$ cat config.mk
export PLATFORM = ihp-sg13g2
export DESIGN_NAME = linear_interp
export DESIGN_NICKNAME = d
export VERILOG_FILES = /design/src/rtl/dsm_pkg.sv /design/src/rtl/interp_skid.sv /design/src/rtl/linear_interp.sv
export SDC_FILE = /design/constraint.sdc
export NUM_CORES = 1
export LEC_CHECK = 0
export BUFFER_PORTS_ARGS = -buffer_cell sg13g2_buf_2
export CAP_MARGIN = 10
export CORE_ASPECT_RATIO = 0.6
export CORE_MARGIN = 22
export CORE_UTILIZATION = 65
export DETAILED_ROUTE_END_ITERATION = 10
export PLACE_DENSITY = 0.89
export REMOVE_ABC_BUFFERS = 1
export SYNTH_ARGS = -nofsm -noshare
export SYNTH_HDL_FRONTEND = slang
export SYNTH_SLANG_ARGS = --single-unit
$ cat constraint.sdc
create_clock -name clk_i -period 5.8 [get_ports clk_i]
set_input_delay 0.58 -clock clk_i [delete_from_list [all_inputs] [get_ports clk_i]]
set_output_delay 0.58 -clock clk_i [all_outputs]
set_load 0.005 [all_outputs]
$ cat src/rtl/dsm_pkg.sv
// Shared types and width helpers for the baseband interpolator datapath.
package dsm_pkg;

    localparam int unsigned DW_SAMPLE = 20;

    typedef enum logic [1:0] {
        FILL0,
        FILL1,
        RUN
    } interp_state_t;

    // Signed width needed to hold a dw-bit value grown by 'extra' bits plus a sign bit.
    function automatic int unsigned sdw(input int unsigned dw, input int unsigned extra);
        return dw + extra + 1;
    endfunction

endpackage

$ cat src/rtl/interp_skid.sv
// One-entry look-ahead buffer in front of the interpolator; owns the input handshake.
module interp_skid #(
    parameter int unsigned DW = 20
) (
    input  logic          clk_i,
    input  logic          rst_n_i,
    input  logic [DW-1:0] sample_i,
    input  logic          sample_valid_i,
    input  logic          direct_i,
    input  logic          pop_i,
    output logic          sample_ready_o,
    output logic          xfer_o,
    output logic [DW-1:0] nxt_o,
    output logic          nxt_full_o
);

    logic          ready_en_q;
    logic          full_q, full_d;
    logic [DW-1:0] nxt_q, nxt_d;

    assign sample_ready_o = ready_en_q && !full_q;
    assign xfer_o         = sample_valid_i && sample_ready_o;
    assign nxt_o          = nxt_q;
    assign nxt_full_o     = full_q;

    // A transfer the consumer does not take directly parks in nxt.
    always_comb begin
        full_d = full_q;
        nxt_d  = nxt_q;
        if (pop_i) begin
            full_d = 1'b0;
        end else if (xfer_o && !direct_i) begin
            full_d = 1'b1;
            nxt_d  = sample_i;
        end
    end

    always_ff @(posedge clk_i or negedge rst_n_i) begin
        if (!rst_n_i) begin
            ready_en_q <= 1'b0;
            full_q     <= 1'b0;
            nxt_q      <= '0;
        end else begin
            ready_en_q <= 1'b1;
            full_q     <= full_d;
            nxt_q      <= nxt_d;
        end
    end

endmodule

$ cat src/rtl/linear_interp.sv
// Linear upsampling interpolator (ratio 2**L_LOG2) feeding the mixer's interp input.
// Define LINEAR_INTERP_UNDERRUN_CNT_EN to add the saturating underrun_cnt_o counter.
module linear_interp
    import dsm_pkg::*;
#(
    parameter int unsigned DW     = DW_SAMPLE,
    parameter int unsigned L_LOG2 = 3
) (
    input  logic          clk_i,
    input  logic          rst_n_i,
    input  logic [DW-1:0] sample_i,
    input  logic          sample_valid_i,
    output logic          sample_ready_o,
    input  logic          tick_i,
    output logic [DW-1:0] interp_o,
    output logic          interp_stb_o,
    output logic          underrun_o
`ifdef LINEAR_INTERP_UNDERRUN_CNT_EN
    ,
    output logic [15:0]   underrun_cnt_o
`endif
);

    localparam int unsigned DELW = sdw(DW, 0);
    localparam int unsigned AW   = sdw(DW, L_LOG2);

    interp_state_t       state_q, state_d;
    logic [DW-1:0]       prev_q, prev_d;
    logic [DW-1:0]       curr_q, curr_d;
    logic [L_LOG2-1:0]   k_q, k_d;
    logic [AW-1:0]       acc_q, acc_d;
    logic [DW-1:0]       interp_q, interp_d;
    logic                stb_q, stb_d;
    logic                underrun_q, underrun_d;

    logic                xfer, direct, pop, wrap;
    logic                nxt_full;
    logic [DW-1:0]       nxt;
    logic [DELW-1:0]     delta;
    logic [AW-1:0]       delta_ext, acc_base, acc_shr;

    assign wrap   = (state_q == RUN) && tick_i && (&k_q);
    assign direct = (state_q != RUN) || (wrap && !nxt_full);
    assign pop    = wrap && nxt_full;

    interp_skid #(
        .DW(DW)
    ) u_skid (
        .clk_i          (clk_i),
        .rst_n_i        (rst_n_i),
        .sample_i       (sample_i),
        .sample_valid_i (sample_valid_i),
        .direct_i       (direct),
        .pop_i          (pop),
        .sample_ready_o (sample_ready_o),
        .xfer_o         (xfer),
        .nxt_o          (nxt),
        .nxt_full_o     (nxt_full)
    );

    assign delta     = {curr_q[DW-1], curr_q} - {prev_q[DW-1], prev_q};
    assign delta_ext = {{(AW - DELW){delta[DELW-1]}}, delta};
    assign acc_base  = {{(AW - DW){curr_q[DW-1]}}, curr_q} << L_LOG2;
    assign acc_shr   = $signed(acc_q) >>> L_LOG2;

    always_comb begin
        state_d    = state_q;
        prev_d     = prev_q;
        curr_d     = curr_q;
        k_d        = k_q;
        acc_d      = acc_q;
        interp_d   = interp_q;
        stb_d      = 1'b0;
        underrun_d = 1'b0;
        unique case (state_q)
            FILL0: begin
                if (xfer) begin
                    curr_d  = sample_i;
                    state_d = FILL1;
                end
            end
            FILL1: begin
                if (xfer) begin
                    prev_d  = curr_q;
                    curr_d  = sample_i;
                    k_d     = '0;
                    acc_d   = acc_base;
                    state_d = RUN;
                end
            end
            RUN: begin
                if (tick_i) begin
                    interp_d = acc_shr[DW-1:0];
                    stb_d    = 1'b1;
                    k_d      = k_q + L_LOG2'(1);
                    if (wrap) begin
                        // New segment starts exactly at the old end point.
                        prev_d = curr_q;
                        acc_d  = acc_base;
                        if (nxt_full) begin
                            curr_d = nxt;
                        end else if (xfer) begin
                            curr_d = sample_i;
                        end else begin
                            underrun_d = 1'b1;
                        end
                    end else begin
                        acc_d = acc_q + delta_ext;
                    end
                end
            end
            default: state_d = FILL0;
        endcase
    end

    always_ff @(posedge clk_i or negedge rst_n_i) begin
        if (!rst_n_i) begin
            state_q    <= FILL0;
            prev_q     <= '0;
            curr_q     <= '0;
            k_q        <= '0;
            acc_q      <= '0;
            interp_q   <= '0;
            stb_q      <= 1'b0;
            underrun_q <= 1'b0;
        end else begin
            state_q    <= state_d;
            prev_q     <= prev_d;
            curr_q     <= curr_d;
            k_q        <= k_d;
            acc_q      <= acc_d;
            interp_q   <= interp_d;
            stb_q      <= stb_d;
            underrun_q <= underrun_d;
        end
    end

    assign interp_o     = interp_q;
    assign interp_stb_o = stb_q;
    assign underrun_o   = underrun_q;

`ifdef LINEAR_INTERP_UNDERRUN_CNT_EN
    logic [15:0] cnt_q;

    always_ff @(posedge clk_i or negedge rst_n_i) begin
        if (!rst_n_i) begin
            cnt_q <= '0;
        end else if (underrun_d && (cnt_q != 16'hFFFF)) begin
            cnt_q <= cnt_q + 16'd1;
        end
    end

    assign underrun_cnt_o = cnt_q;
`else
    // Default build only flags underruns; nothing is counted.
`endif

endmodule

==> impl_metrics.env, run 1 <==
export IMPL_worstPathCellList="nor2b_2 -> a221oi_1 -> o21ai_1 -> buf_1 -> a21oi_1 -> nor4_2 -> xor2_1 -> a21oi_1 -> a221oi_1 -> nor4_1 -> o21ai_1 -> a221oi_1 -> o21ai_1 -> o21ai_1 -> a21o_1 -> nand4_1 -> nand3b_1"
export IMPL_nWellTaps=0
export IMPL_critPathMaxStageDelay_ns=0.37
export IMPL_gr_usage_all_layers_pct=9.95
export IMPL_cp_arrival_ns=4.05
export IMPL_tightestPinTransition_ns=0.432
export IMPL_hp_class="reg2reg"
export IMPL_cp_required_ns=5.98
export IMPL_multi_input_area_mm2=0.00685
export IMPL_netlist_area_mm2=0.0132
export IMPL_violations="max-fanout violations"
export IMPL_cap_violations=0
export IMPL_place_congestion=0.509
export IMPL_grt_max_degree=17
export IMPL_seq_area_frac_synth_pct=41.5
export IMPL_dieArea_mm2=0.0352
export IMPL_ctsLongestPathBuffers=2
export IMPL_syn_inst=865
export IMPL_r2r_setup_slack_ns=1.93
export IMPL_status="finished with violations"
export IMPL_wl_metal2_mm=12.2
export IMPL_cts_tree="built"
export IMPL_cts_root_buf="buf_8"
export IMPL_synthFlopType="dfrbpq_1"
export IMPL_fin_skew_ns=0.0144
export IMPL_timing_final_hold_violations=0
export IMPL_detail_route_wl_per_cell_um=28.4
export IMPL_yosys_area_top_type="dfrbpq_1"
export IMPL_relSlewSlack_pct=82.8
export IMPL_crit_path_max_fanout=8
export IMPL_regToRegEndpoint="acc_q[22]"
export IMPL_start_kind="flop"
export IMPL_start_util_pct=65.6
export IMPL_cts_hold_buf=0
export IMPL_dr_wl_metal4_mm=1.04
export IMPL_slew_violations=0
export IMPL_cts_htree_levels=4
export IMPL_hold_path_depth=2
export IMPL_period_minus_slack_ns=3.87
export IMPL_drt_iter0_drc=444
export IMPL_drcViolationCount=0
export IMPL_nFillCells=881
export IMPL_synth_area_top_cells="dfrbpq_1 42%, o21ai_1 6.6%, mux2_1 5.6%, nand2_1 5.2%, xnor2_1 4.9%"
export IMPL_r2r_cells=17
export IMPL_firstDrtPassIters=4
export IMPL_ys_warn_count=1
export IMPL_clock_latency_ns=0.31
export IMPL_seqCellArea_mm2=0.00549
export IMPL_synth_distinct_cells=37
export IMPL_path_class="reg2reg"
export IMPL_path_clk_slew_ns=0.03
export IMPL_crit_path_top_delay_cell="a221oi_1"
export IMPL_grt_pass1_vias=6611
export IMPL_drv_fanout=1
export IMPL_cts_made_buffers=17
export IMPL_drive_gt1_share_pct=9.15
export IMPL_via_per_inst=7.11
export IMPL_setup_violations=0
export IMPL_wl_metal3_mm=12.9
export IMPL_max_freq_mhz=259
export IMPL_dpl_cell_count=901
export IMPL_die_h_um=154
export IMPL_ys_ff_latch=112
export IMPL_num_rows=29
export IMPL_fp_coreArea_mm2=0.0202
export IMPL_insertedDiodeCount=0
export IMPL_ant_nets=0
export IMPL_syn2layout_area_growth_pct=7.44
export IMPL_synth_most_common_cell="dfrbpq_1"
export IMPL_port_buffers=46
export IMPL_die_x_um=228
export IMPL_fin_tns_setup_ns=0
export IMPL_io_pin_count=47
export IMPL_synth_top_area_share_pct=41.5
export IMPL_min_to="acc_q[2]"
export IMPL_rsz0062_at_grt="false"
export IMPL_synth_cells_most_frequent="112 x dfrbpq_1, 96 x o21ai_1, 95 x nand2_1, 63 x buf_1, 45 x xnor2_1"
export IMPL_fin_cells=918
export IMPL_synth_area_per_cell_um2=15.3
export IMPL_wl_mm=26.1
export IMPL_cts_setup_buffers=0
export IMPL_place_hpwl_mm=20.2
export IMPL_clock_sinks=112
export IMPL_crit_path_frequent_cell="o21ai_1"
export IMPL_ctsResizeCount=0
export IMPL_nets=944
export IMPL_rr_startpoint="prev_q[0]"
export IMPL_antenna_found_initial=0
export IMPL_overflow=0
export IMPL_grt_pass1_wl_mm=41.8
export IMPL_hp_start="acc_q[2]"
export IMPL_end_kind="flop"
export IMPL_vias=6531
export IMPL_fin_crit_sh_pct=66.7
==> worst max-delay path: cells and delay by family (launching register included) <==
family	cells	cell delay, ns
buffers and inverters	1	0.22
DFF	1	0.27
xor gates and xnor gates	1	0.20
and+or+nand+nor	5	0.91
AOI/OAI and AO/OA	10	2.14
==> worst max path at each step <==
| stage | startpoint | endpoint | slack, ns | cells after the start |
|---|---|---|---|---|
| after floorplan | tick_i | acc_q[18] | 2.59 | 6 |
| after global placement | prev_q[0] | acc_q[22] | 2.33 | 17 |
| after detailed placement | prev_q[0] | acc_q[22] | 2.10 | 17 |
| after CTS | prev_q[0] | acc_q[22] | 2.04 | 17 |
| after global routing | prev_q[0] | acc_q[22] | 1.66 | 17 |
| final | prev_q[0] | acc_q[22] | 1.93 | 17 |
==> placed cells by master, fill, tap and decap left out, types with 6 or more instances in the layout <==
| master | instances |
|---|---|
| a21o_1 | 15 |
| a21oi_1 | 41 |
| a21oi_2 | 6 |
| a221oi_1 | 35 |
| a22oi_1 | 33 |
| and2_1 | 16 |
| buf_1 | 66 |
| buf_16 | 16 |
| buf_2 | 46 |
| dfrbpq_1 | 112 |
| inv_1 | 38 |
| mux2_1 | 41 |
| nand2_1 | 95 |
| nand2b_1 | 29 |
| nand3_1 | 20 |
| nand4_1 | 13 |
| nor2_1 | 29 |
| nor2b_1 | 28 |
| nor3_1 | 22 |
| nor3_2 | 7 |
| nor4_1 | 15 |
| o21ai_1 | 96 |
| or2_1 | 6 |
| or3_1 | 6 |
| xnor2_1 | 45 |
| xor2_1 | 16 |
==> flip-flops by register name (all words and copies together) (netlist names), 2 cells and up <==
register,flops
acc_q,23
curr_q,20
interp_o,20
k_q,3
prev_q,20
state_q,2
u_skid.nxt_o,20
==> cell families (layout without fill, tap and decap cells) <==
| kind of cell | count (synthesis) | in the layout | share of synthesized area [%] |
|---|---|---|---|
| other | 1 | 1 | 0.0549 |
| AO/OA/AOI/OAI | 226 | 226 | 18.1 |
| multiplexers | 41 | 41 | 5.63 |
| buffers and inverters | 114 | 167 | 6.58 |
| XOR/XNOR | 61 | 61 | 6.70 |
| AND/OR/NAND/NOR | 310 | 310 | 21.5 |
| flip-flops | 112 | 112 | 41.5 |
==> per-layer routing <==
layer,vias up,global-route usage [%],part of all wire (%)
Metal1,3239,-,-
Metal2,3054,22.4,47
Metal3,233,17.7,49
Metal4,5,0.190,4.0
Metal5,-,0,0.054
==> final cells by class <==
class	instances	area share, %
multi-input combinational	638	48.3
inverter	38	1.46
timing repair buffer	112	6.31
tie	1	0.0511
clock buffer	17	5.28
sequential	112	38.6
==> metrics by stage <==
stage	utilization (%)	hold slack, ns	setup WS, ns	area, um2
3_3_place_gp	66.7	0.270	2.33	13500
6_report	70.5	0.282	1.93	14200
3_5_place_dp	66.7	0.275	2.10	13500
2_1_floorplan	-	0.260	2.59	12600
4_1_cts	70.5	0.284	2.04	14200
5_1_grt	70.5	0.302	1.66	14200
Power of run 1 is left out: the tool's default activity adds up to more than one toggle a clock period on the data nets, which glitch-free logic cannot reach.
==> run 2, diff against run 1 <==
Settings changed: CORE_UTILIZATION 65 to 56, PLACE_DENSITY 0.89 to 0.81.
Clock period 5.8 ns to 3.2 ns, I/O delays scaled along.
==> run 2 against run 1 <==
Compared with the run above:
- the flow finishes with violations (max-fanout violations, negative setup slack)
- clock-buffer cell count did not move
- final area up 4.4%
- routed wire length up 1.6%
- core utilization is 6.7 points lower
- global-route usage shrank 1.0 points
- worst hold slack lost 0.062 ns
- via count increased by 1.3%
- clock skew down 0.0086 ns
==> impl_metrics.env, run 2 (synthesis gave the netlist of run 1 again) <==
export IMPL_cap_violations=0
export IMPL_placed_area_mm2=0.0136
export IMPL_cp_required_ns=3.38
export IMPL_max_freq_mhz=306
export IMPL_seqCellArea_mm2=0.00549
export IMPL_start_util_pct=56.9
export IMPL_fin_skew_ns=0.00575
export IMPL_regToRegEndpoint="acc_q[18]"
export IMPL_timing_final_hold_violations=0
export IMPL_status="finished with violations"
export IMPL_hp_start="sample_i[2]"
export IMPL_firstDrtPassIters=4
export IMPL_vias=6616
export IMPL_final_cell_mix="112 x buf_1, 108 x dfrbpq_1, 96 x o21ai_1"
export IMPL_multi_input_area_mm2=0.00692
export IMPL_grt_pass1_vias=6580
export IMPL_crit_path_top_delay_cell="or4_1"
export IMPL_worst_slack_ns=-0.0669
export IMPL_hold_path_depth=2
export IMPL_overflow=0
export IMPL_cts_tree="built"
export IMPL_violations="max-fanout violations, negative setup slack"
export IMPL_r2r_cells=22
export IMPL_nWellTaps=0
export IMPL_clock_latency_ns=0.30
export IMPL_via_per_inst=6.74
export IMPL_setup_violations=1
export IMPL_grt_pass1_wl_mm=41.6
export IMPL_syn2layout_area_growth_pct=12.1
export IMPL_critPathMaxStageDelay_ns=0.27
export IMPL_detail_route_wl_per_cell_um=27.0
export IMPL_nets=1008
export IMPL_die_h_um=163
export IMPL_rr_startpoint="prev_q[1]"
export IMPL_cts_htree_levels=4
export IMPL_io_pin_count=47
export IMPL_path_buf_inv=6
export IMPL_min_to="u_skid.nxt_o[2]"
export IMPL_cp_top_family="compound AO/OA/AOI/OAI gates"
export IMPL_tightestPinTransition_ns=0.444
export IMPL_path_clk_slew_ns=0.03
export IMPL_regMostFlops="acc_q"
export IMPL_path_class="reg2reg"
export IMPL_num_rows=31
export IMPL_period_minus_slack_ns=3.27
export IMPL_start_kind="flop"
export IMPL_gr_usage_all_layers_pct=8.90
export IMPL_clock_sinks=112
export IMPL_place_congestion=0.513
export IMPL_dieArea_mm2=0.0395
export IMPL_fp_coreArea_mm2=0.0232
export IMPL_worstPathCellList="nand2b_2 -> a221oi_1 -> buf_1 -> o21ai_1 -> buf_1 -> nand4_1 -> nand3_1 -> a221oi_1 -> buf_2 -> nor3_2 -> or4_1 -> a221oi_1 -> nor3_2 -> a221oi_1 -> a221oi_1 -> buf_2 -> o21ai_1 -> buf_2 -> xor2_1 -> o21ai_1 -> a221oi_1 -> inv_1"
export IMPL_hp_class="in2reg"
export IMPL_crit_path_max_fanout=5
export IMPL_whs_ns=0.220
export IMPL_ctsLongestPathBuffers=2
export IMPL_ant_nets=0
export IMPL_nFillCells=1166
export IMPL_layout_commonest_cell="buf_1"
export IMPL_drt_iter0_drc=381
export IMPL_cts_made_buffers=17
export IMPL_cts_root_buf="buf_8"
export IMPL_grt_max_degree=17
export IMPL_relSlewSlack_pct=82.3
export IMPL_drcViolationCount=0
export IMPL_drv_fanout=1
export IMPL_r2r_setup_slack_ns=-0.07
export IMPL_port_buffers=46
export IMPL_largest_reg_flops=23
export IMPL_cp_arrival_ns=3.45
export IMPL_slew_violations=0
export IMPL_fin_crit_sh_pct=102
export IMPL_drive_gt1_share_pct=12.0
export IMPL_wl_mm=26.5
export IMPL_crit_start="prev_q[1]"
export IMPL_antenna_found_initial=0
export IMPL_die_x_um=242
export IMPL_crit_path_frequent_cell="a221oi_1"
export IMPL_post_route_cell_area_mm2=0.0148
export IMPL_place_hpwl_mm=20.1
export IMPL_end_kind="flop"
export IMPL_insertedDiodeCount=0
export IMPL_rsz0062_at_grt="true"
-- run 2: cell count changes in the layout (fill, tap and decap cells not counted), moves of 3 or more --
cell      previous run  this run
buf_1               66       112
buf_2               46        59
dfrbpq_1           112       108
dfrbpq_2             0         4
buf_4                0         3
nor4_1              15        12
nor4_2               3         6
-- run 2: through the flow --
| stage | util, % | setup WS [ns] | instances | TNS [ns] |
|---|---|---|---|---|
| final | 63.8 | -0.0669 | 982 | -0.0669 |
| after global routing | 63.8 | -0.275 | 982 | -1.13 |
| after CTS | 62.5 | 0.00200 | 955 | 0 |
| after detailed placement | 58.8 | -0.0776 | 926 | -0.179 |
| after global placement | 58.8 | 0.0766 | 926 | 0 |
| after floorplan | - | 0.0699 | 789 | 0 |
-- run 2: routing by layer --
layer	vias to the layer above	GRT usage (%)	routed length, um
Metal1	3358	-	-
Metal2	3065	18.9	12000
Metal3	189	16.9	13600
Metal4	4	0.0113	924
Metal5	-	0	14
-- run 2: timing repair --
item | CTS | global route
resized for setup | 2 | 21
hold endpoints to repair | 0 | 0
pin swaps | 14 | 30
hold buffers | 0 | 0
endpoints found under the setup margin | 5 | 6
setup buffers | 12 | 28
-- run 2: worst max path at each step --
stage	end	slack, ns	cells after the start
2_1_floorplan	acc_q[22]	0.07	17
3_3_place_gp	acc_q[22]	0.08	21
3_5_place_dp	acc_q[22]	-0.08	19
4_1_cts	acc_q[18]	0.002	21
5_1_grt	acc_q[18]	-0.28	22
6_report	acc_q[18]	-0.07	22
-- run 2: final cells by class --
cell class,instances,share of cell area (%)
tie cells,1,0.0490
repair buffers,176,9.71
clock buffers,17,5.06
inverters,38,1.41
flip-flops and latches,112,37.1
multi-input cells,638,46.7
Power of run 2 is left out for the same reason.
==> run 3, diff against run 2 <==
Settings changed: SYNTH_HIERARCHICAL set to 1.
==> run 3 against run 2 <==
Compared with the run above:
- critical path depth down 1
- non-clock buffer count shrank 37
- final area shrank 3.8%
- sequential cell count unchanged
- clock-buffer cell count unchanged
- first-iteration DRC count up 0.79%
- largest cell class unchanged
- the run ends with max-fanout violations unresolved
- worst hold slack got worse by 0.0011 ns
- sequential share of layout area is 1.4 points higher
- highest routed layer is now Metal4
- clock skew is 0.0022 ns higher
- register-to-register slack better by 0.22 ns
==> impl_metrics.env, run 3 <==
export IMPL_die_h_um=162
export IMPL_overflow=0
export IMPL_cts_made_buffers=17
export IMPL_io_pin_count=47
export IMPL_fp_coreArea_mm2=0.0231
export IMPL_layout_commonest_cell="dfrbpq_1"
export IMPL_synth_area_top_cells="dfrbpq_1 42%, o21ai_1 6.8%, a21oi_1 5.6%, mux2_1 5.6%, nand2_1 4.3%"
export IMPL_fin_tns_setup_ns=0
export IMPL_end_kind="flop"
export IMPL_max_freq_mhz=328
export IMPL_tightestPinTransition_ns=0.382
export IMPL_fin_cells=951
export IMPL_cts_htree_levels=4
export IMPL_die_x_um=241
export IMPL_via_per_inst=6.65
export IMPL_largest_reg_flops=23
export IMPL_fin_skew_ns=0.00795
export IMPL_detail_route_wl_per_cell_um=26.5
export IMPL_whs_ns=0.219
export IMPL_place_congestion=0.504
export IMPL_grt_max_degree=17
export IMPL_firstDrtPassIters=4
export IMPL_critPathMaxStageDelay_ns=0.28
export IMPL_nets=977
export IMPL_ant_nets=0
export IMPL_synth_distinct_cells=42
export IMPL_synth_top_area_share_pct=42.0
export IMPL_ys_warn_count=4
export IMPL_dpl_cell_count=915
export IMPL_syn_inst=863
export IMPL_clock_sinks=112
export IMPL_nWellTaps=0
export IMPL_drcViolationCount=0
export IMPL_start_util_pct=56.6
export IMPL_start_kind="flop"
export IMPL_timing_final_hold_violations=0
export IMPL_cp_required_ns=3.38
export IMPL_seq_area_frac_synth_pct=42.0
export IMPL_crit_path_max_fanout=4
export IMPL_period_minus_slack_ns=3.05
export IMPL_synth_area_per_cell_um2=15.1
export IMPL_cp_arrival_ns=3.23
export IMPL_wl_mm=25.2
export IMPL_yosys_area_top_type="dfrbpq_1"
export IMPL_drive_gt1_share_pct=10.1
export IMPL_regMostFlops="acc_q"
export IMPL_ys_ff_latch=112
export IMPL_relSlewSlack_pct=84.8
export IMPL_synthFlopType="dfrbpq_1"
export IMPL_synth_cells_most_frequent="112 x dfrbpq_1, 98 x o21ai_1, 81 x a21oi_1, 78 x nand2_1, 52 x nor2_1"
export IMPL_antenna_found_initial=0
export IMPL_syn2layout_area_growth_pct=9.20
export IMPL_violations="max-fanout violations"
export IMPL_grt_pass1_vias=6380
export IMPL_fin_crit_sh_pct=95.3
export IMPL_path_class="reg2reg"
export IMPL_gr_usage_all_layers_pct=8.51
export IMPL_drt_iter0_drc=384
export IMPL_path_clk_slew_ns=0.03
export IMPL_cts_tree="built"
export IMPL_grt_pass1_wl_mm=39.8
export IMPL_netlist_area_mm2=0.0131
export IMPL_worstPathCellList="nand2b_2 -> a221oi_1 -> buf_2 -> buf_2 -> o21ai_1 -> a221oi_1 -> a21o_2 -> nand3_1 -> a22oi_1 -> a221oi_1 -> a221oi_1 -> and4_1 -> a21o_2 -> a221oi_1 -> buf_2 -> o21ai_1 -> buf_2 -> buf_2 -> nand3_1 -> mux2_1 -> nand3_1"
export IMPL_cap_violations=0
export IMPL_crit_path_top_delay_cell="a221oi_1"
export IMPL_hp_class="in2reg"
export IMPL_clock_latency_ns=0.30
export IMPL_num_rows=31
export IMPL_vias=6323
export IMPL_status="finished with violations"
export IMPL_ctsLongestPathBuffers=2
export IMPL_insertedDiodeCount=0
export IMPL_dr_wl_metal4_um=651
export IMPL_cts_hold_buf=0
export IMPL_port_buffers=46
export IMPL_slew_violations=0
export IMPL_wl_metal3_mm=13.1
export IMPL_wl_metal2_mm=11.4
export IMPL_synth_most_common_cell="dfrbpq_1"
export IMPL_cts_root_buf="buf_8"
export IMPL_drv_fanout=1
export IMPL_place_hpwl_mm=19.7
export IMPL_setup_violations=0
export IMPL_dieArea_mm2=0.0391
export IMPL_final_cell_mix="110 x dfrbpq_1, 98 x o21ai_1, 83 x buf_1"
## run 3: repair_timing
item	in CTS	in global routing
cloned	0	0
pin swaps	1	14
setup endpoints to repair	3	4
setup buffers	2	17
resized for setup	0	5
## run 3: layer usage
| metal | global-route usage, % | vias to the layer above | part of all wire, % |
|---|---|---|---|
| Metal2 | 18.0 | 2944 | 45 |
| Metal4 | 0 | 0 | 2.6 |
| Metal5 | 0 | - | 0 |
| Metal1 | - | 3252 | - |
| Metal3 | 16.2 | 127 | 52 |
## run 3: logic make-up after synthesis
logic type	Yosys count	share of synthesized area [%]
AND/OR/NAND/NOR	316	22.3
XOR/XNOR	47	5.23
other	1	0.0556
AO/OA/AOI/OAI	233	17.7
buffers and inverters	113	7.00
multiplexers	41	5.71
flip-flops	112	42.0
## run 3: final cells by class
cell class                      count  area [um2]
Clock buffer                       17         749
Tie cell                            1        7.26
Inverter                           45         247
Multi-Input combinational cell    637        6650
Timing Repair Buffer              139        1110
Fill cell                        1230        8800
Sequential cell                   112        5490
## run 3: worst paths after layout
kind	from	endpoint	slack, ns	cells past startpoint
min in group asynchronous	rst_n_i	k_q[2]	0.27	1
worst min-delay path	sample_i[19]	u_skid/nxt_o[19]	0.22	2
max in group asynchronous	rst_n_i	curr_q[3]	2.20	4
worst max register to register	curr_q[0]	acc_q[21]	0.15	21
worst max-delay path	curr_q[0]	acc_q[21]	0.15	21
worst min register to register	interp_o[9]	interp_o[9]	0.28	2
## run 3: worst max-delay path: cells and delay by family, from the launching register on
family | cells | cell delay [ns]
buf+inv | 5 | 0.53
mux | 1 | 0.16
flops | 1 | 0.19
compound gates | 10 | 1.42
simple gates | 5 | 0.62
## run 3: through the flow
step / utilization, % / setup WS, ns / cell area (um2)
after floorplan: - / 0.301 / 12400
after global placement: 57.9 / 0.121 / 13300
after detailed placement: 57.9 / -0.0367 / 13300
after CTS: 61.2 / 0.0449 / 14100
after global routing: 61.8 / -0.0496 / 14300
final: 61.8 / 0.151 / 14300
Power of run 3 is left out for the same reason.
